Note: the PDK is modified. The flow below ran on ASAP7 with modified .lib files, in which the cells' delays, pin capacitances and power were randomly rescaled. The results are therefore not those of the original ASAP7. The other PDK files (.lef, .gds, wire RC) are unchanged.

[config.mk]
export PLATFORM = asap7
export DESIGN_NAME = fetch_decode_queue_flat
export DESIGN_NICKNAME = d
export VERILOG_FILES = /design/src/rtl/fetch_decode_queue_pkg.sv /design/src/rtl/fetch_decode_queue_if.sv /design/src/rtl/fetch_decode_queue_ram.sv /design/src/rtl/fetch_decode_queue.sv /design/src/flat_wrapper.sv
export SDC_FILE = /design/constraint.sdc
export NUM_CORES = 1
export LEC_CHECK = 0
export ABC_CLOCK_PERIOD_IN_PS = 550
export BUFFER_PORTS_ARGS = -buffer_cell BUFx3_ASAP7_75t_R
export CAP_MARGIN = 20
export CORE_MARGIN = 2
export CORE_UTILIZATION = 30
export CORNER = TC
export CTS_CLUSTER_SIZE = 14
export DETAILED_ROUTE_END_ITERATION = 8
export SKIP_CTS_REPAIR_TIMING = 1
export SYNTH_ARGS = -nofsm -noshare
export SYNTH_HDL_FRONTEND = slang
export SYNTH_SLANG_ARGS = --single-unit
export TC_NLDM_LIB_FILES = /design/modified/asap7sc7p5t_AO_RVT_TT_nldm_211120.lib /design/modified/asap7sc7p5t_INVBUF_RVT_TT_nldm_220122.lib /design/modified/asap7sc7p5t_OA_RVT_TT_nldm_211120.lib /design/modified/asap7sc7p5t_SIMPLE_RVT_TT_nldm_211120.lib /design/modified/asap7sc7p5t_SEQ_RVT_TT_nldm_220123.lib
[constraint.sdc]
# times in ps, capacitances in fF
create_clock -name clk -period 550 [get_ports clk]
set_input_delay 27.5 -clock clk [delete_from_list [all_inputs] [get_ports clk]]
set_output_delay 27.5 -clock clk [all_outputs]
set_load 2 [all_outputs]
[src/rtl/fetch_decode_queue_pkg.sv]
// Shared types and defaults for the fetch->decode instruction queue.
// fetch_data_t is the 66-bit record that fetch hands to decode.
package fetch_decode_queue_pkg;

  localparam int FETCHQ_DEPTH = 4;

  typedef struct packed {
    logic [31:0] instr_;
    logic [31:0] pcplus4;
    logic        exception_instr;
    logic        in_delay_slot;
  } fetch_data_t;

  localparam int FETCH_DATA_W = $bits(fetch_data_t);

endpackage

[src/rtl/fetch_decode_queue_if.sv]
// Handshake bundle between fetch (master) and the queue (slave); decode-side
// signals ride in the same bundle so the queue sees one port.
interface fetch_decode_queue_if
  import fetch_decode_queue_pkg::*;
#(
  parameter int DEPTH = FETCHQ_DEPTH
);
  localparam int PTR_W = $clog2(DEPTH);

  logic             flush;
  logic             in_valid;
  fetch_data_t      in_data;
  logic             in_ready;
  logic             out_valid;
  fetch_data_t      out_data;
  logic             out_ready;
  logic [PTR_W:0]   count;

  modport master (
    output flush, in_valid, in_data, out_ready,
    input  in_ready, out_valid, out_data, count
  );

  modport slave (
    input  flush, in_valid, in_data, out_ready,
    output in_ready, out_valid, out_data, count
  );
endinterface

[src/rtl/fetch_decode_queue_ram.sv]
// DEPTH x 66 storage for the queue: one synchronous write port and one
// asynchronous read port. Contents are deliberately not reset.
module fetch_decode_queue_ram
  import fetch_decode_queue_pkg::*;
#(
  parameter int DEPTH = FETCHQ_DEPTH,
  localparam int PTR_W = $clog2(DEPTH)
) (
  input  logic              clk,
  input  logic              we_i,
  input  logic [PTR_W-1:0]  waddr_i,
  input  fetch_data_t       wdata_i,
  input  logic [PTR_W-1:0]  raddr_i,
  output fetch_data_t       rdata_o
);

  fetch_data_t mem_q [DEPTH];

  always_ff @(posedge clk) begin
    if (we_i) begin
      mem_q[waddr_i] <= wdata_i;
    end
  end

  assign rdata_o = mem_q[raddr_i];

endmodule

[src/rtl/fetch_decode_queue.sv]
// Circular FIFO between fetch and decode. Pointers, occupancy and flush live
// here; storage is in fetch_decode_queue_ram. Flush beats push and pop.
module fetch_decode_queue
  import fetch_decode_queue_pkg::*;
#(
  parameter int DEPTH = FETCHQ_DEPTH
) (
  input  logic                  clk,
  input  logic                  resetn,
  fetch_decode_queue_if.slave   bus
);

  localparam int PTR_W = $clog2(DEPTH);
  localparam logic [PTR_W:0] FULL_COUNT = (PTR_W + 1)'(DEPTH);

  logic [PTR_W-1:0] rd_ptr_q, rd_ptr_d;
  logic [PTR_W-1:0] wr_ptr_q, wr_ptr_d;
  logic [PTR_W:0]   count_q, count_d;
  logic             push, pop;
  logic             not_full, not_empty;
  fetch_data_t      head_data;

  // Flags come only from registered occupancy, so in_ready never depends on out_ready.
  assign not_full  = (count_q != FULL_COUNT);
  assign not_empty = (count_q != '0);

  assign push = bus.in_valid && not_full && !bus.flush;
  assign pop  = not_empty && bus.out_ready && !bus.flush;

  always_comb begin
    rd_ptr_d = rd_ptr_q;
    wr_ptr_d = wr_ptr_q;
    count_d  = count_q;
    if (bus.flush) begin
      rd_ptr_d = '0;
      wr_ptr_d = '0;
      count_d  = '0;
    end else begin
      if (push) wr_ptr_d = wr_ptr_q + PTR_W'(1);
      if (pop)  rd_ptr_d = rd_ptr_q + PTR_W'(1);
      unique case ({push, pop})
        2'b10:   count_d = count_q + (PTR_W + 1)'(1);
        2'b01:   count_d = count_q - (PTR_W + 1)'(1);
        default: count_d = count_q;
      endcase
    end
  end

  always_ff @(posedge clk or negedge resetn) begin
    if (!resetn) begin
      rd_ptr_q <= '0;
      wr_ptr_q <= '0;
      count_q  <= '0;
    end else begin
      rd_ptr_q <= rd_ptr_d;
      wr_ptr_q <= wr_ptr_d;
      count_q  <= count_d;
    end
  end

  fetch_decode_queue_ram #(
    .DEPTH (DEPTH)
  ) u_ram (
    .clk     (clk),
    .we_i    (push),
    .waddr_i (wr_ptr_q),
    .wdata_i (bus.in_data),
    .raddr_i (rd_ptr_q),
    .rdata_o (head_data)
  );

  // Stale storage must never leak out, so the head is masked when empty.
  assign bus.in_ready  = not_full;
  assign bus.out_valid = not_empty;
  assign bus.out_data  = not_empty ? head_data : '0;
  assign bus.count     = count_q;

`ifndef SYNTHESIS
  a_count_bound: assert property (@(posedge clk) disable iff (!resetn)
    count_q <= FULL_COUNT);
  a_valid_matches_count: assert property (@(posedge clk) disable iff (!resetn)
    bus.out_valid == (count_q != '0));
  a_no_pop_when_empty: assert property (@(posedge clk) disable iff (!resetn)
    !(pop && count_q == '0));
`endif

endmodule

[src/flat_wrapper.sv]
// flat-port wrapper written by rule: the top's interface ports become plain ports
module fetch_decode_queue_flat import fetch_decode_queue_pkg::*;
#(
  parameter int DEPTH = FETCHQ_DEPTH
)
  (clk, resetn, bus_flush, bus_in_valid, bus_in_data, bus_out_ready, bus_in_ready, bus_out_valid, bus_out_data, bus_count);
  fetch_decode_queue_if #(.DEPTH(DEPTH)) bus_i ();
  input  logic clk;
  input  logic resetn;
  input wire logic [$bits(bus_i.flush)-1:0] bus_flush;
  input wire logic [$bits(bus_i.in_valid)-1:0] bus_in_valid;
  input wire logic [$bits(bus_i.in_data)-1:0] bus_in_data;
  input wire logic [$bits(bus_i.out_ready)-1:0] bus_out_ready;
  output wire logic [$bits(bus_i.in_ready)-1:0] bus_in_ready;
  output wire logic [$bits(bus_i.out_valid)-1:0] bus_out_valid;
  output wire logic [$bits(bus_i.out_data)-1:0] bus_out_data;
  output wire logic [$bits(bus_i.count)-1:0] bus_count;
  assign bus_i.flush = bus_flush;
  assign bus_i.in_valid = bus_in_valid;
  assign bus_i.in_data = bus_in_data;
  assign bus_i.out_ready = bus_out_ready;
  assign bus_in_ready = bus_i.in_ready;
  assign bus_out_valid = bus_i.out_valid;
  assign bus_out_data = bus_i.out_data;
  assign bus_count = bus_i.count;
  fetch_decode_queue #(.DEPTH(DEPTH)) u_core (.clk(clk), .resetn(resetn), .bus(bus_i));
endmodule
[asap7_excerpts/config.mk]
# Some lines of asap7/config.mk
# A value set with ?= is a default, which the design's own settings replace.
export DONT_USE_CELLS          = *x1p*_ASAP7* *xp*_ASAP7*
export DONT_USE_CELLS          += SDF* ICG*
export IO_PLACER_H             ?= M4
export IO_PLACER_V             ?= M5
export MIN_ROUTING_LAYER       ?= M2
export MIN_CLK_ROUTING_LAYER   ?= M4
export MAX_ROUTING_LAYER       ?= M7
[asap7_excerpts/tech.lef]
# Some lines of asap7/lef/asap7_tech_1x_201209.lef
LAYER M2
  TYPE ROUTING ;
  DIRECTION HORIZONTAL ;
  WIDTH 0.018 ;
  PITCH 0.045 0.036 ;
END M2
LAYER M3
  TYPE ROUTING ;
  DIRECTION VERTICAL ;
  PITCH 0.036 ;
  WIDTH 0.018 ;
END M3
LAYER M4
  TYPE ROUTING ;
  DIRECTION HORIZONTAL ;
  PITCH 0.048 ;
  WIDTH 0.024 ;
END M4
LAYER M5
  TYPE ROUTING ;
  DIRECTION VERTICAL ;
  PITCH 0.048 ;
  WIDTH 0.024 ;
END M5
LAYER M6
  TYPE ROUTING ;
  DIRECTION HORIZONTAL ;
  PITCH 0.064 ;
  WIDTH 0.032 ;
END M6
LAYER M7
  TYPE ROUTING ;
  DIRECTION VERTICAL ;
  PITCH 0.064 ;
  WIDTH 0.032 ;
  TYPE ROUTING ;
  DIRECTION VERTICAL ;
END M7
# Some lines of asap7/lef/asap7sc7p5t_28_R_1x_220121a.lef
SITE asap7sc7p5t
  CLASS CORE ;
  SIZE 0.054 BY 0.270 ;
END asap7sc7p5t
[asap7_excerpts/setRC.tcl]
# Some lines of asap7/setRC.tcl
# kohm/um and fF/um, for estimates until the routed wires are extracted.
set_layer_rc -layer M2 -resistance 4.62311E-02 -capacitance 1.84542E-01
set_layer_rc -layer M3 -resistance 3.63251E-02 -capacitance 1.53955E-01
set_layer_rc -layer M4 -resistance 2.03083E-02 -capacitance 1.89434E-01
set_layer_rc -layer M5 -resistance 1.93005E-02 -capacitance 1.71593E-01
set_layer_rc -layer M6 -resistance 1.18619E-02 -capacitance 1.76146E-01
set_layer_rc -layer M7 -resistance 1.25311E-02 -capacitance 1.47030E-01
set_wire_rc -signal -resistance 3.23151E-02 -capacitance 1.73323E-01
set_wire_rc -clock -resistance 5.13971E-02 -capacitance 1.44549E-01
[asap7_excerpts/modified/cells.lib]
/* modified .lib: these are not the original PDK's values */
/* Excerpt of the modified library that the flow read. Cells: for some kinds of gate, the type with
   the most instances after synthesis. It also covers part of the worst setup path after layout.
   Some of that path's arcs have their delay table, with only the index points near the path's slews
   and loads. Where several tables fit an arc's edges, the slowest sets its delay; tables that set
   no delay on this path are left out. Further tables are examples, with their first few index
   points only. All files have the units and conditions of the first. Everything else is left out.
   */
/* /design/modified/asap7sc7p5t_AO_RVT_TT_nldm_211120.lib (modified) */
library (asap7sc7p5t_AO_RVT_TT_nldm_211120) {
  delay_model : table_lookup;
  capacitive_load_unit (1,ff);
  leakage_power_unit : "1pW";
  time_unit : "1ps";
  voltage_unit : "1V";
  nom_voltage : 0.7;
  lu_table_template (delay_template_7x7_x1) {
    variable_1 : input_net_transition;
    variable_2 : total_output_net_capacitance;
  }
  cell (AOI21x1_ASAP7_75t_R) {
    area : 0.11664;
    leakage_power () {
      value : 170.125;
    }
    pin (Y) {
      direction : output;
      function : "(!A1 * !B) + (!A2 * !B)";
      timing () {
        related_pin : "A1";
        timing_sense : negative_unate;
        timing_type : combinational;
        cell_rise (delay_template_7x7_x1) {
          index_1 ("5, 10, 20");
          index_2 ("0.36, 0.72");
          values ( \
            "13.3229, 15.8144", \
            "15.3565, 17.8244", \
            "18.3907, 21.3616" \
          );
        }
      }
    }
    pin (A1) {
      direction : input;
      capacitance : 0.934517;
      rise_capacitance : 0.923017;
      fall_capacitance : 0.934517;
    }
    pin (A2) {
      direction : input;
      capacitance : 0.809163;
      rise_capacitance : 0.809163;
      fall_capacitance : 0.808471;
    }
    pin (B) {
      direction : input;
      capacitance : 0.952871;
      rise_capacitance : 0.952871;
      fall_capacitance : 0.951216;
    }
  }
}
/* /design/modified/asap7sc7p5t_INVBUF_RVT_TT_nldm_220122.lib (modified) */
library (asap7sc7p5t_INVBUF_RVT_TT_nldm_211120) {
  lu_table_template (delay_template_7x7_x1) {
    variable_1 : input_net_transition;
    variable_2 : total_output_net_capacitance;
  }
  cell (BUFx2_ASAP7_75t_R) {
    area : 0.0729;
    leakage_power () {
      value : 118.691;
    }
    pin (Y) {
      direction : output;
      function : "A";
    }
    pin (A) {
      direction : input;
      capacitance : 0.55565;
      rise_capacitance : 0.55565;
      fall_capacitance : 0.555599;
    }
  }
  cell (BUFx3_ASAP7_75t_R) {
    area : 0.08748;
    pin (Y) {
      direction : output;
      function : "A";
      timing () {
        related_pin : "A";
        timing_sense : positive_unate;
        timing_type : combinational;
        cell_rise (delay_template_7x7_x1) {
          index_1 ("20, 40, 80");
          index_2 ("1.44, 2.88");
          values ( \
            "33.2509, 37.1161", \
            "41.7722, 45.7525", \
            "53.2738, 57.4707" \
          );
        }
      }
    }
    pin (A) {
      direction : input;
      capacitance : 0.654774;
      rise_capacitance : 0.654774;
      fall_capacitance : 0.654749;
    }
  }
  cell (INVx1_ASAP7_75t_R) {
    area : 0.04374;
    leakage_power () {
      value : 38.3691;
    }
    pin (Y) {
      direction : output;
      function : "!A";
      timing () {
        related_pin : "A";
        timing_sense : negative_unate;
        timing_type : combinational;
        cell_rise (delay_template_7x7_x1) {
          index_1 ("5, 10, 20");
          index_2 ("0.72, 1.44");
          values ( \
            "10.0844, 14.3682", \
            "12.7011, 16.9592", \
            "16.9261, 22.2922" \
          );
        }
      }
    }
    pin (A) {
      direction : input;
      capacitance : 0.539337;
      rise_capacitance : 0.539337;
      fall_capacitance : 0.539093;
    }
  }
}
/* /design/modified/asap7sc7p5t_OA_RVT_TT_nldm_211120.lib (modified) */
library (asap7sc7p5t_OA_RVT_TT_nldm_211120) {
  lu_table_template (delay_template_7x7_x1) {
    variable_1 : input_net_transition;
    variable_2 : total_output_net_capacitance;
  }
  power_lut_template (power_template_7x7_x1) {
    variable_1 : input_transition_time;
    variable_2 : total_output_net_capacitance;
  }
  cell (OA211x2_ASAP7_75t_R) {
    area : 0.11664;
    pin (Y) {
      direction : output;
      function : "(A1 * B * C) + (A2 * B * C)";
      timing () {
        related_pin : "B";
        timing_sense : positive_unate;
        timing_type : combinational;
        when : "(A1 * !A2 * C)";
        cell_rise (delay_template_7x7_x1) {
          index_1 ("20, 40, 80");
          index_2 ("1.44, 2.88");
          values ( \
            "38.1893, 43.3642", \
            "44.094, 49.1736", \
            "52.408, 57.7451" \
          );
        }
      }
    }
    pin (A1) {
      direction : input;
      capacitance : 0.580829;
      rise_capacitance : 0.574916;
      fall_capacitance : 0.580829;
    }
    pin (A2) {
      direction : input;
      capacitance : 0.615121;
      rise_capacitance : 0.614815;
      fall_capacitance : 0.615121;
    }
    pin (B) {
      direction : input;
      capacitance : 0.468636;
      rise_capacitance : 0.468636;
      fall_capacitance : 0.461183;
    }
    pin (C) {
      direction : input;
      capacitance : 0.4813;
      rise_capacitance : 0.4813;
      fall_capacitance : 0.471069;
    }
  }
  cell (OA21x2_ASAP7_75t_R) {
    area : 0.10206;
    leakage_power () {
      value : 113.806;
    }
    pin (Y) {
      direction : output;
      function : "(A1 * B) + (A2 * B)";
      timing () {
        related_pin : "A1";
        timing_sense : positive_unate;
        timing_type : combinational;
        cell_rise (delay_template_7x7_x1) {
          index_1 ("5, 10, 20, 40");
          index_2 ("1.44, 2.88");
          values ( \
            "26.2936, 30.8909", \
            "28.1895, 32.7836", \
            "32.316, 36.8404", \
            "39.2759, 43.8981" \
          );
        }
      }
      internal_power () {
        related_pin : "B";
        when : "(!A1 * A2)";
        rise_power (power_template_7x7_x1) {
          index_1 ("5, 10");
          index_2 ("1.44, 2.88");
          values ( \
            "0.226554, 0.237502", \
            "0.221724, 0.232342" \
          );
        }
      }
    }
    pin (A1) {
      direction : input;
      capacitance : 0.660074;
      rise_capacitance : 0.651103;
      fall_capacitance : 0.660074;
    }
    pin (A2) {
      direction : input;
      capacitance : 0.69602;
      rise_capacitance : 0.69487;
      fall_capacitance : 0.69602;
    }
    pin (B) {
      direction : input;
      capacitance : 0.681458;
      rise_capacitance : 0.681458;
      fall_capacitance : 0.672482;
    }
  }
}
/* /design/modified/asap7sc7p5t_SIMPLE_RVT_TT_nldm_211120.lib (modified) */
library (asap7sc7p5t_SIMPLE_RVT_TT_nldm_211120) {
  lu_table_template (delay_template_7x7_x1) {
    variable_1 : input_net_transition;
    variable_2 : total_output_net_capacitance;
  }
  power_lut_template (power_template_7x7_x1) {
    variable_1 : input_transition_time;
    variable_2 : total_output_net_capacitance;
  }
  cell (AND3x1_ASAP7_75t_R) {
    area : 0.08748;
    leakage_power () {
      value : 63.4788;
    }
    pin (Y) {
      direction : output;
      function : "(A * B * C)";
      timing () {
        related_pin : "A";
        timing_sense : positive_unate;
        timing_type : combinational;
        cell_rise (delay_template_7x7_x1) {
          index_1 ("5, 10");
          index_2 ("0.72, 1.44, 2.88");
          values ( \
            "21.0271, 24.6582, 30.868", \
            "22.271, 25.9476, 32.0861" \
          );
        }
      }
    }
    pin (A) {
      direction : input;
      capacitance : 0.707706;
      rise_capacitance : 0.706922;
      fall_capacitance : 0.707706;
    }
    pin (B) {
      direction : input;
      capacitance : 0.663618;
      rise_capacitance : 0.663618;
      fall_capacitance : 0.649321;
    }
    pin (C) {
      direction : input;
      capacitance : 0.662748;
      rise_capacitance : 0.662748;
      fall_capacitance : 0.647132;
    }
  }
  cell (NAND2x1_ASAP7_75t_R) {
    area : 0.08748;
    leakage_power () {
      value : 58.3907;
    }
    pin (Y) {
      direction : output;
      function : "(!A) + (!B)";
      timing () {
        related_pin : "A";
        timing_sense : negative_unate;
        timing_type : combinational;
        cell_rise (delay_template_7x7_x1) {
          index_1 ("20, 40, 80, 160");
          index_2 ("0.72, 1.44");
          values ( \
            "16.3807, 19.5047", \
            "22.1848, 26.3331", \
            "30.3588, 36.2414", \
            "42.0505, 50.0789" \
          );
        }
      }
    }
    pin (A) {
      direction : input;
      capacitance : 1.01989;
      rise_capacitance : 1.01989;
      fall_capacitance : 0.98259;
    }
    pin (B) {
      direction : input;
      capacitance : 1.02004;
      rise_capacitance : 1.01851;
      fall_capacitance : 1.02004;
    }
  }
  cell (NOR2x2_ASAP7_75t_R) {
    area : 0.1458;
    leakage_power () {
      value : 121.453;
    }
    pin (Y) {
      direction : output;
      function : "(!A * !B)";
      timing () {
        related_pin : "A";
        timing_sense : negative_unate;
        timing_type : combinational;
        cell_rise (delay_template_7x7_x1) {
          index_1 ("5, 10, 20");
          index_2 ("1.44, 2.88, 5.76");
          values ( \
            "10.8384, 14.1626, 20.7028", \
            "12.5717, 15.9174, 22.4902", \
            "15.3057, 19.0426, 25.6651" \
          );
        }
      }
    }
    pin (A) {
      direction : input;
      capacitance : 1.6991;
      rise_capacitance : 1.63912;
      fall_capacitance : 1.6991;
    }
    pin (B) {
      direction : input;
      capacitance : 1.80473;
      rise_capacitance : 1.80473;
      fall_capacitance : 1.7983;
    }
  }
  cell (OR3x1_ASAP7_75t_R) {
    area : 0.08748;
    leakage_power () {
      value : 132.374;
    }
    pin (Y) {
      direction : output;
      function : "(A) + (B) + (C)";
      timing () {
        related_pin : "A";
        timing_sense : positive_unate;
        timing_type : combinational;
        cell_rise (delay_template_7x7_x1) {
          index_1 ("5, 10, 20");
          index_2 ("0.72, 1.44");
          values ( \
            "18.2274, 22.42", \
            "20.5231, 24.7078", \
            "24.4619, 28.6567" \
          );
        }
      }
      internal_power () {
        related_pin : "C";
        rise_power (power_template_7x7_x1) {
          index_1 ("5, 10");
          index_2 ("0.72, 1.44");
          values ( \
            "0.110122, 0.11473", \
            "0.106062, 0.110584" \
          );
        }
      }
    }
    pin (A) {
      direction : input;
      capacitance : 0.508698;
      rise_capacitance : 0.508698;
      fall_capacitance : 0.506894;
    }
    pin (B) {
      direction : input;
      capacitance : 0.475633;
      rise_capacitance : 0.465899;
      fall_capacitance : 0.475633;
    }
    pin (C) {
      direction : input;
      capacitance : 0.475879;
      rise_capacitance : 0.465237;
      fall_capacitance : 0.475879;
    }
  }
  cell (TIEHIx1_ASAP7_75t_R) {
    area : 0.04374;
    leakage_power () {
      value : 1.20126;
    }
    pin (H) {
      direction : output;
      function : "1";
    }
  }
  cell (XNOR2x2_ASAP7_75t_R) {
    area : 0.16038;
    leakage_power () {
      value : 165.576;
    }
    pin (Y) {
      direction : output;
      function : "(A * B) + (!A * !B)";
      timing () {
        related_pin : "A";
        timing_sense : positive_unate;
        timing_type : combinational;
        when : "B";
        cell_rise (delay_template_7x7_x1) {
          index_1 ("5, 10, 20");
          index_2 ("1.44, 2.88");
          values ( \
            "29.9411, 34.9941", \
            "31.5197, 36.5721", \
            "34.5936, 39.6292" \
          );
        }
      }
    }
    pin (A) {
      direction : input;
      capacitance : 0.84621;
      rise_capacitance : 0.842502;
      fall_capacitance : 0.84621;
    }
    pin (B) {
      direction : input;
      capacitance : 0.818103;
      rise_capacitance : 0.818103;
      fall_capacitance : 0.72712;
    }
  }
}
/* /design/modified/asap7sc7p5t_SEQ_RVT_TT_nldm_220123.lib (modified) */
library (asap7sc7p5t_SEQ_RVT_TT_nldm_220123) {
  lu_table_template (delay_template_7x7) {
    variable_1 : input_net_transition;
    variable_2 : total_output_net_capacitance;
  }
  power_lut_template (passive_power_template_7x1) {
    variable_1 : input_transition_time;
  }
  cell (DFFASRHQNx1_ASAP7_75t_R) {
    area : 0.37908;
    pin (QN) {
      direction : output;
      function : "IQN";
      timing () {
        related_pin : "CLK";
        timing_sense : non_unate;
        timing_type : rising_edge;
        cell_fall (delay_template_7x7) {
          index_1 ("10, 20, 40");
          index_2 ("1.44, 2.88, 5.76");
          values ( \
            "68.238, 78.5978, 93.9069", \
            "72.0673, 82.4291, 97.741", \
            "78.5254, 88.8902, 104.207" \
          );
        }
      }
    }
    pin (CLK) {
      direction : input;
      capacitance : 0.453641;
      rise_capacitance : 0.453641;
      fall_capacitance : 0.451874;
    }
    pin (D) {
      direction : input;
      capacitance : 0.550445;
      rise_capacitance : 0.550445;
      fall_capacitance : 0.54758;
    }
    pin (RESETN) {
      direction : input;
      capacitance : 0.724994;
      rise_capacitance : 0.724994;
      fall_capacitance : 0.722578;
    }
    pin (SETN) {
      direction : input;
      capacitance : 1.05786;
      rise_capacitance : 1.0557;
      fall_capacitance : 1.05786;
    }
    ff (IQN,IQNN) {
      clear : "!SETN";
      clocked_on : "CLK";
      next_state : "!D";
      preset : "!RESETN";
    }
  }
  cell (DFFHQNx1_ASAP7_75t_R) {
    area : 0.2916;
    leakage_power () {
      value : 206.763;
    }
    pin (QN) {
      direction : output;
      function : "IQN";
    }
    pin (CLK) {
      direction : input;
      capacitance : 0.465241;
      rise_capacitance : 0.464978;
      fall_capacitance : 0.465241;
      internal_power () {
        when : "(!D * !QN)";
        fall_power (passive_power_template_7x1) {
          index_1 ("5, 10");
          values ( \
            "0.814849, 0.809975" \
          );
        }
      }
    }
    pin (D) {
      direction : input;
      capacitance : 0.547646;
      rise_capacitance : 0.547646;
      fall_capacitance : 0.544592;
    }
    ff (IQN,IQNN) {
      clocked_on : "CLK";
      next_state : "!D";
    }
  }
}
Results with the modified .lib:
# Yosys cells after proc, flatten, opt, wreduce, memory -nomap -nowiden
# Memories as Yosys holds them, arrays and structs flattened.
# Cells that the tools add are included.
op_classes:
  n_addsub: 4
  eq_ne: 3
  muxes: 9
  n_reduce_logical: 9
op_table:
  columns: ["op", "n"]
  rows:
  - ["$mux W66", 1]
  - ["$mux W2", 4]
  - ["$pmux W3 S2", 1]
  - ["$reduce_bool A3 Y1", 2]
  - ["$add A2 B1 Y2 const B", 2]
  - ["$logic_and A1 B1 Y1", 4]
  - ["$reduce_bool A2 Y1", 2]
  - ["$add A3 B1 Y3 const B", 1]
  - ["$mux W3", 1]
  - ["$ne A3 B3 Y1 const B", 1]
  - ["$sub A3 B1 Y3 const B", 1]
  - ["$eq A2 B1 Y1 const B", 1]
  - ["$eq A2 B2 Y1 const B", 1]
  - ["$mux W1", 2]
  - ["$logic_not A1 Y1", 1]
totals:
  regBits: 7
  ramBits: 264
  output_inout_bits: 71
  mem_count: 1
memory_table:
  columns: ["memory", "depth", "word_bits", "rd", "rd_ports_with_merged_regs", "write_ports", "line", "text"]
  rows:
  - ["u_core.u_ram.mem_q", 4, 66, 1, 0, 1, "fetch_decode_queue_ram.sv:17", "fetch_data_t mem_q [DEPTH];"]

# Depth between registers and ports, before layout
logic_depth:
  ltp_word: 6
  mapped_depth: 7
  ltp_nobuf: 4

# Cells and area by module
# Synthesis repeated with hierarchy kept, for this count alone.
hier_totals:
  cells_unflattened: 1590
  hier_area_um2: 193.302
modules_own_cells:
  columns: ["module", "n_inst", "cells_per_inst", "area_each_um2", "seq_area_each_um2"]
  rows:
  - ["fetch_decode_queue_ram", 1, 1465, 179.786, 76.982]
  - ["fetch_decode_queue", 1, 125, 13.516, 2.654]

# Least setup slack after synthesis
# Ideal clock, no wire load.
synth_timing:
  kind: "reg-to-reg"
  start: "reg u_core.count_q[0], in the netlist u_core.bus.count[0]"
  end: "mem u_core.u_ram.mem_q[0][35] (netlist bit)"
  t_arrival_ps: 350.4
  t_required_ps: 526.9
  path_slack_ps: 176.5
  stages_incl_launch_ff: 7
  path_buffers: 2
  period_less_slack_ps: 373.5
  cell_sequence: "DFFASRHQNx1 -> INVx2 -> OA31x2 -> BUFx12f -> BUFx12f -> AO21x1 -> OA21x2"
synth_via:
  elab_chain_cells: 5
synth_rtl:
  columns: ["element", "line", "text"]
  rows:
  - ["from (decl)", "fetch_decode_queue.sv:18", "logic [PTR_W:0] count_q, count_d;"]
  - ["from (signal assigned)", "fetch_decode_queue.sv:57", "count_q <= count_d;"]
  - ["$ne A3 B3 Y1", "fetch_decode_queue.sv:24", "assign not_full = (count_q != FULL_COUNT);"]
  - ["$logic_and A1 B1 Y1 (2 in series)", "fetch_decode_queue.sv:27", "assign push = bus.in_valid && not_full && !bus.flush;"]
  - ["$mux W1", "fetch_decode_queue_ram.sv:20", "if (we_i) begin"]
  - ["$mux W1 (implied by the code)", "fetch_decode_queue_ram.sv:21", "mem_q[waddr_i] <= wdata_i;"]
  - ["to (decl)", "fetch_decode_queue_ram.sv:17", null]
# No other way between the ends.

# Final worst setup path
layout_timing:
  start: "reg u_core.rd_ptr_q[0]"
  end: "out bus_out_data[4]"
layout_via:
  elab_chain_cells: 2
layout_rtl:
  columns: ["element", "line", "text"]
  rows:
  - ["from (decl)", "fetch_decode_queue.sv:16", "logic [PTR_W-1:0] rd_ptr_q, rd_ptr_d;"]
  - ["from (signal assigned)", "fetch_decode_queue.sv:55", "rd_ptr_q <= rd_ptr_d;"]
  - ["$mem_v2 Z4 W66", null, null]
  - ["$mux W66", "fetch_decode_queue.sv:75", "assign bus.out_data = not_empty ? head_data : '0;"]
  - ["to (decl)", "flat_wrapper.sv:16", "output wire logic [$bits(bus_i.out_data)-1:0] bus_out_data;"]
# No other way between the ends.

# Use of the excerpt's cells after synthesis
synth_cells_by_type:
  columns: ["lib_cell", "n", "area_um2"]
  rows:
  - ["DFFHQNx1", 264, 76.982]
  - ["INVx1", 203, 8.879]
  - ["OA21x2", 200, 20.412]
  - ["OR3x1", 141, 12.335]
  - ["OA211x2", 133, 15.513]
  - ["NAND2x1", 133, 11.635]
  - ["BUFx2", 91, 6.634]
  - ["AND3x1", 72, 6.299]
  - ["AOI21x1", 68, 7.932]
  - ["BUFx3", 15, 1.312]
  - ["DFFASRHQNx1", 7, 2.654]
  - ["XNOR2x2", 2, 0.321]
  - ["NOR2x2", 2, 0.292]
  - ["TIEHIx1", 1, 0.044]
  - ["types not in the excerpt (19)", 183, 20.222]
  - ["total", 1515, 191.465]

# Cell delays on the worst setup path of the routed design
# Extracted parasitics: loads include the wires, and delays are computed at the effective capacitance, not at the whole load.
layout_path_start:
  kind: "reg-to-output"
  launch_clk_at_ps: 164.9
layout_path_arcs:
  columns: ["lib_cell", "arc", "edges", "wire_delay_in_ps", "input_slew_ps", "output_load_fF", "cell_delay_ps"]
  rows:
  - ["DFFASRHQNx1", "CLK->QN", "rise->fall", 0.0, 24.1, 5.14, 95.7]
  - ["BUFx6f", "A->Y", "fall->fall", 0.2, 62.4, 10.94, 61.3]
  - ["BUFx8", "A->Y", "fall->fall", 1.8, 32.4, 31.20, 76.4]
  - ["NAND2x1", "A->Y", "fall->rise", 3.4, 62.3, 0.60, 25.9]
  - ["OA211x2", "B->Y", "rise->rise", 0.0, 25.1, 0.87, 37.6]
  - ["OA21x2", "A1->Y", "rise->rise", 0.1, 16.4, 1.89, 32.1]
  - ["BUFx3", "A->Y", "rise->rise", 0.4, 21.6, 2.21, 35.9]
layout_path_end:
  t_arrival_ps: 536.0
  t_required_ps: 522.5
  path_slack_ps: -13.5

Results with the modified .lib:
==> impl_metrics.csv <==
group,metric,value,unit
detailed_routing,vias,15264,
timing,grt_setup_unrepaired,"yes",
clock_tree,cts_max_level,1,
placement,hpwl_after_detailed_placement,2.82,mm
clock_tree,cts_made_buffers,23,
floorplanning,dieHeight,29.3,um
synthesis,synthArstFlopShare,0.0258,
clock_tree,cts_tree,"done",
synthesis,netlist_instances,1515,
detailed_routing,postRouteAntennaNets,0,
global_routing,gr-usage-m3,0.127,
global_routing,gr-total-overflow,0,
global_routing,first_global_vias,12412,
synthesis,synth_seq_cells,271,
clock_tree,cts-root-buf,"BUFx8_ASAP7_75t_R",
detailed_routing,via_per_inst,7.23,
setup_path,worst_ep_arrival_time,536,ps
placement,place.port_buffers,141,
final_layout,antennaDiodeCount,0,
global_routing,largest_net_degree_at_the_start_of_global_routing,135,
clock_tree,clock_sinks,271,
synthesis,synth_area_per_cell,0.126,sq um
timing,fin_crit_sh,1.02,
timing,final.setup_skew,18.6,ps
timing,fmax,1770,MHz
placement,place_area,202,sq um
floorplanning,die_area,856,sq um
final_layout,fillerInstances,2891,
timing,hold_viol_final,0,
final_layout,layout-drive-gt1-share,0.488,
run_status,run_status,"finished, violations left",
run_status,violated_checks,"setup timing",
detailed_routing,totalWireLength,5.31,mm
pwr,power.density_cell_area,11000,nW/um^2
global_routing,grt_busiest_layer,"M2",
global_routing,gr-usage-all-layers,0.0639,
final_layout,fin_area,238,sq um
timing,final_critical_path_setup_slack,-13.5,ps
synthesis,ys_top_cells_by_count,"264 x DFFHQNx1_ASAP7_75t_R, 203 x INVx1_ASAP7_75t_R, 200 x OA21x2_ASAP7_75t_R",
synthesis,synth.largest_area_cell,"DFFHQNx1_ASAP7_75t_R",
floorplanning,num_io_pins,142,
global_routing,grt_m2_usage,0.150,
clock_tree,latest_clock_arrival_within_the_worst_skew_pair,165,ps
setup_path,reg2reg_slack,5,ps
pwr,post-layout-total-power,0.00262,W
hold_path,worstHoldPathType,"input port to register",
timing,tightest_slew,299,ps
setup_path,worst_r2r_path_depth,6,
hold_path,hold_path_startpoint,"bus_in_data[64]",
clock_tree,max-clock-path-buffers,3,
final_layout,multi_input_area,89.5,sq um
floorplanning,placementRows,92,
timing,slew_headroom,0.0662,
synthesis,ys.warnings.count,1,
clock_tree,clk_pin_slew,24,ps
synthesis,synth_largest_type_area_fraction,0.402,
timing,period_minus_slack,564,ps
setup_path,cp_capture_type,"output port",
synthesis,syn-cell-area,191,sq um
synthesis,synth.most_common_cell,"DFFHQNx1_ASAP7_75t_R",
hold_path,worstHoldEndpoint,"u_core.u_ram.mem_q[0][64]",
run,drv_cap,0,
global_routing,globalRoutem4Util,0.0149,
synthesis,postSynth.topFlopCell,"DFFHQNx1_ASAP7_75t_R",
setup_path,reg2reg_to,"u_core.u_ram.mem_q[1][27]",
placement,globalplace.congestion,0.535,
setup_path,critPathKind,"register to output port",
detailed_routing,drt-pass1-iter-count,4,
floorplanning,die_w,29.3,um
final_layout,layout-area-overhead-vs-synth,24.1,%
setup_path,worst-path-max-fanout,33,
detailed_routing,post_detailed_route_drc_marker_count,0,
pwr,total_leakage_power,201,nW
setup_path,required,523,ps
hold_path,hold_path_depth,6,
synthesis,seq_area_frac_synth,0.416,
floorplanning,coreArea,625,sq um
pwr,peakVddDrop,2930,uV
final_layout,design.final.nets,1951,
synthesis,post_synth_num_cell_types,33,
detailed_routing,drt_first_iter_violations,281,
timing,number_of_max_slew_violations_in_the_final_report,0,
setup_path,worstReg2RegStart,"u_core.bus.count[0]",
floorplanning,initial_utilization,0.306,
timing,setup_failing_eps_final,65,
detailed_routing,drt-wirelength-per-cell,2.51,um
setup_path,crit_path_start_kind,"register",
synthesis,synth.top_cells.by_area,"DFFHQNx1_ASAP7_75t_R 40%, OA21x2_ASAP7_75t_R 11%, OA211x2_ASAP7_75t_R 8.1%",
global_routing,global_route_wire_length_before_repair,7.04,mm
final_layout,regArea,79.6,sq um
-- area by class of cell --
| type | instances | share of cell area |
|---|---|---|
| sequential | 271 | 0.335 |
| timing repair buffer | 468 | 0.186 |
| timing repair inverter | 4 | 0.00184 |
| tap | 231 | 0.0284 |
| multi-input combinational | 897 | 0.377 |
| clock inverter | 2 | 0.00153 |
| clock buffer | 23 | 0.0292 |
| tie | 7 | 0.00129 |
| inverter | 208 | 0.0396 |
-- layout by cell type (no fill, tap or decap), types with 61 or more instances in the layout --
cell,n
OA211x2_ASAP7_75t_R,133
OA21x2_ASAP7_75t_R,200
AND3x1_ASAP7_75t_R,72
OR3x1_ASAP7_75t_R,141
BUFx3_ASAP7_75t_R,108
BUFx6f_ASAP7_75t_R,61
AO21x1_ASAP7_75t_R,67
AO21x2_ASAP7_75t_R,66
BUFx2_ASAP7_75t_R,276
NAND2x1_ASAP7_75t_R,128
AOI21x1_ASAP7_75t_R,68
INVx1_ASAP7_75t_R,203
DFFHQNx1_ASAP7_75t_R,264
-- how the worst max path moves through the flow --
stage                   startpoint                   endpoint  slack (ps)  depth (start not counted)
4_1_cts         u_core.rd_ptr_q[0]            bus_out_data[1]         -69                          6
3_3_place_gp   u_core.bus.count[2]  u_core.u_ram.mem_q[1][29]          89                          4
6_report        u_core.rd_ptr_q[0]            bus_out_data[4]         -14                          6
2_1_floorplan  u_core.bus.count[0]  u_core.u_ram.mem_q[0][35]         176                          6
5_1_grt         u_core.rd_ptr_q[0]            bus_out_data[4]         -31                          6
3_5_place_dp   u_core.bus.count[2]  u_core.u_ram.mem_q[1][24]          76                          4
-- per-stage QoR --
stage | hold WS (ps) | cells | TNS (ps) | utilization | setup WS [ps]
floorplan | 3.37 | 1521 | 0 | - | 176
global placement | 31.7 | 1783 | 0 | 0.323 | 88.8
detailed placement | 31.7 | 1783 | 0 | 0.323 | 75.8
CTS | -154 | 1808 | -3077 | 0.335 | -68.5
global route | 2.66 | 2111 | -1592 | 0.380 | -31.2
finish | 7.79 | 2111 | -417 | 0.380 | -13.5
-- cell families (layout without fill, tap and decap cells) --
kind of cell,count (synthesis),in the layout,share of synthesized area
buffers and inverters,346,705,0.118
DFF,271,271,0.416
AOI/OAI and AO/OA,539,539,0.299
other,1,7,0.000228
xor gates and xnor gates,3,3,0.00251
and+or+nand+nor,355,355,0.164
-- metal layers --
metal	vias up	routed length, um	share of wire
M1	5812	-	-
M2	8432	2060	0.39
M3	864	2610	0.49
M4	156	467	0.088
M5	0	172	0.032
M6	0	0	0
M7	-	0	0
-- report_power, final --
part	total (W)	switching (W)	internal (W)	leakage, nW
Clock	0.000490	0.000219	0.000271	9.70
Combinational	0.000740	0.000281	0.000459	136
Sequential	0.00139	0.000104	0.00128	55.5
-- critical path: stages (launching register included) --
cell and delay [ps]:
DFFASRHQNx1_ASAP7_75t_R 96, BUFx6f_ASAP7_75t_R 61, BUFx8_ASAP7_75t_R 76, NAND2x1_ASAP7_75t_R 26, OA211x2_ASAP7_75t_R 38, OA21x2_ASAP7_75t_R 32
BUFx3_ASAP7_75t_R 36
-- sequential cells by signal, summed over array words and instances, names as in the netlist --
register,flops
u_core.bus.count,3
u_core.rd_ptr_q,2
u_core.wr_ptr_q,2
u_core.u_ram.mem_q,264
No activity file was read; power rests on OpenSTA's default activity.
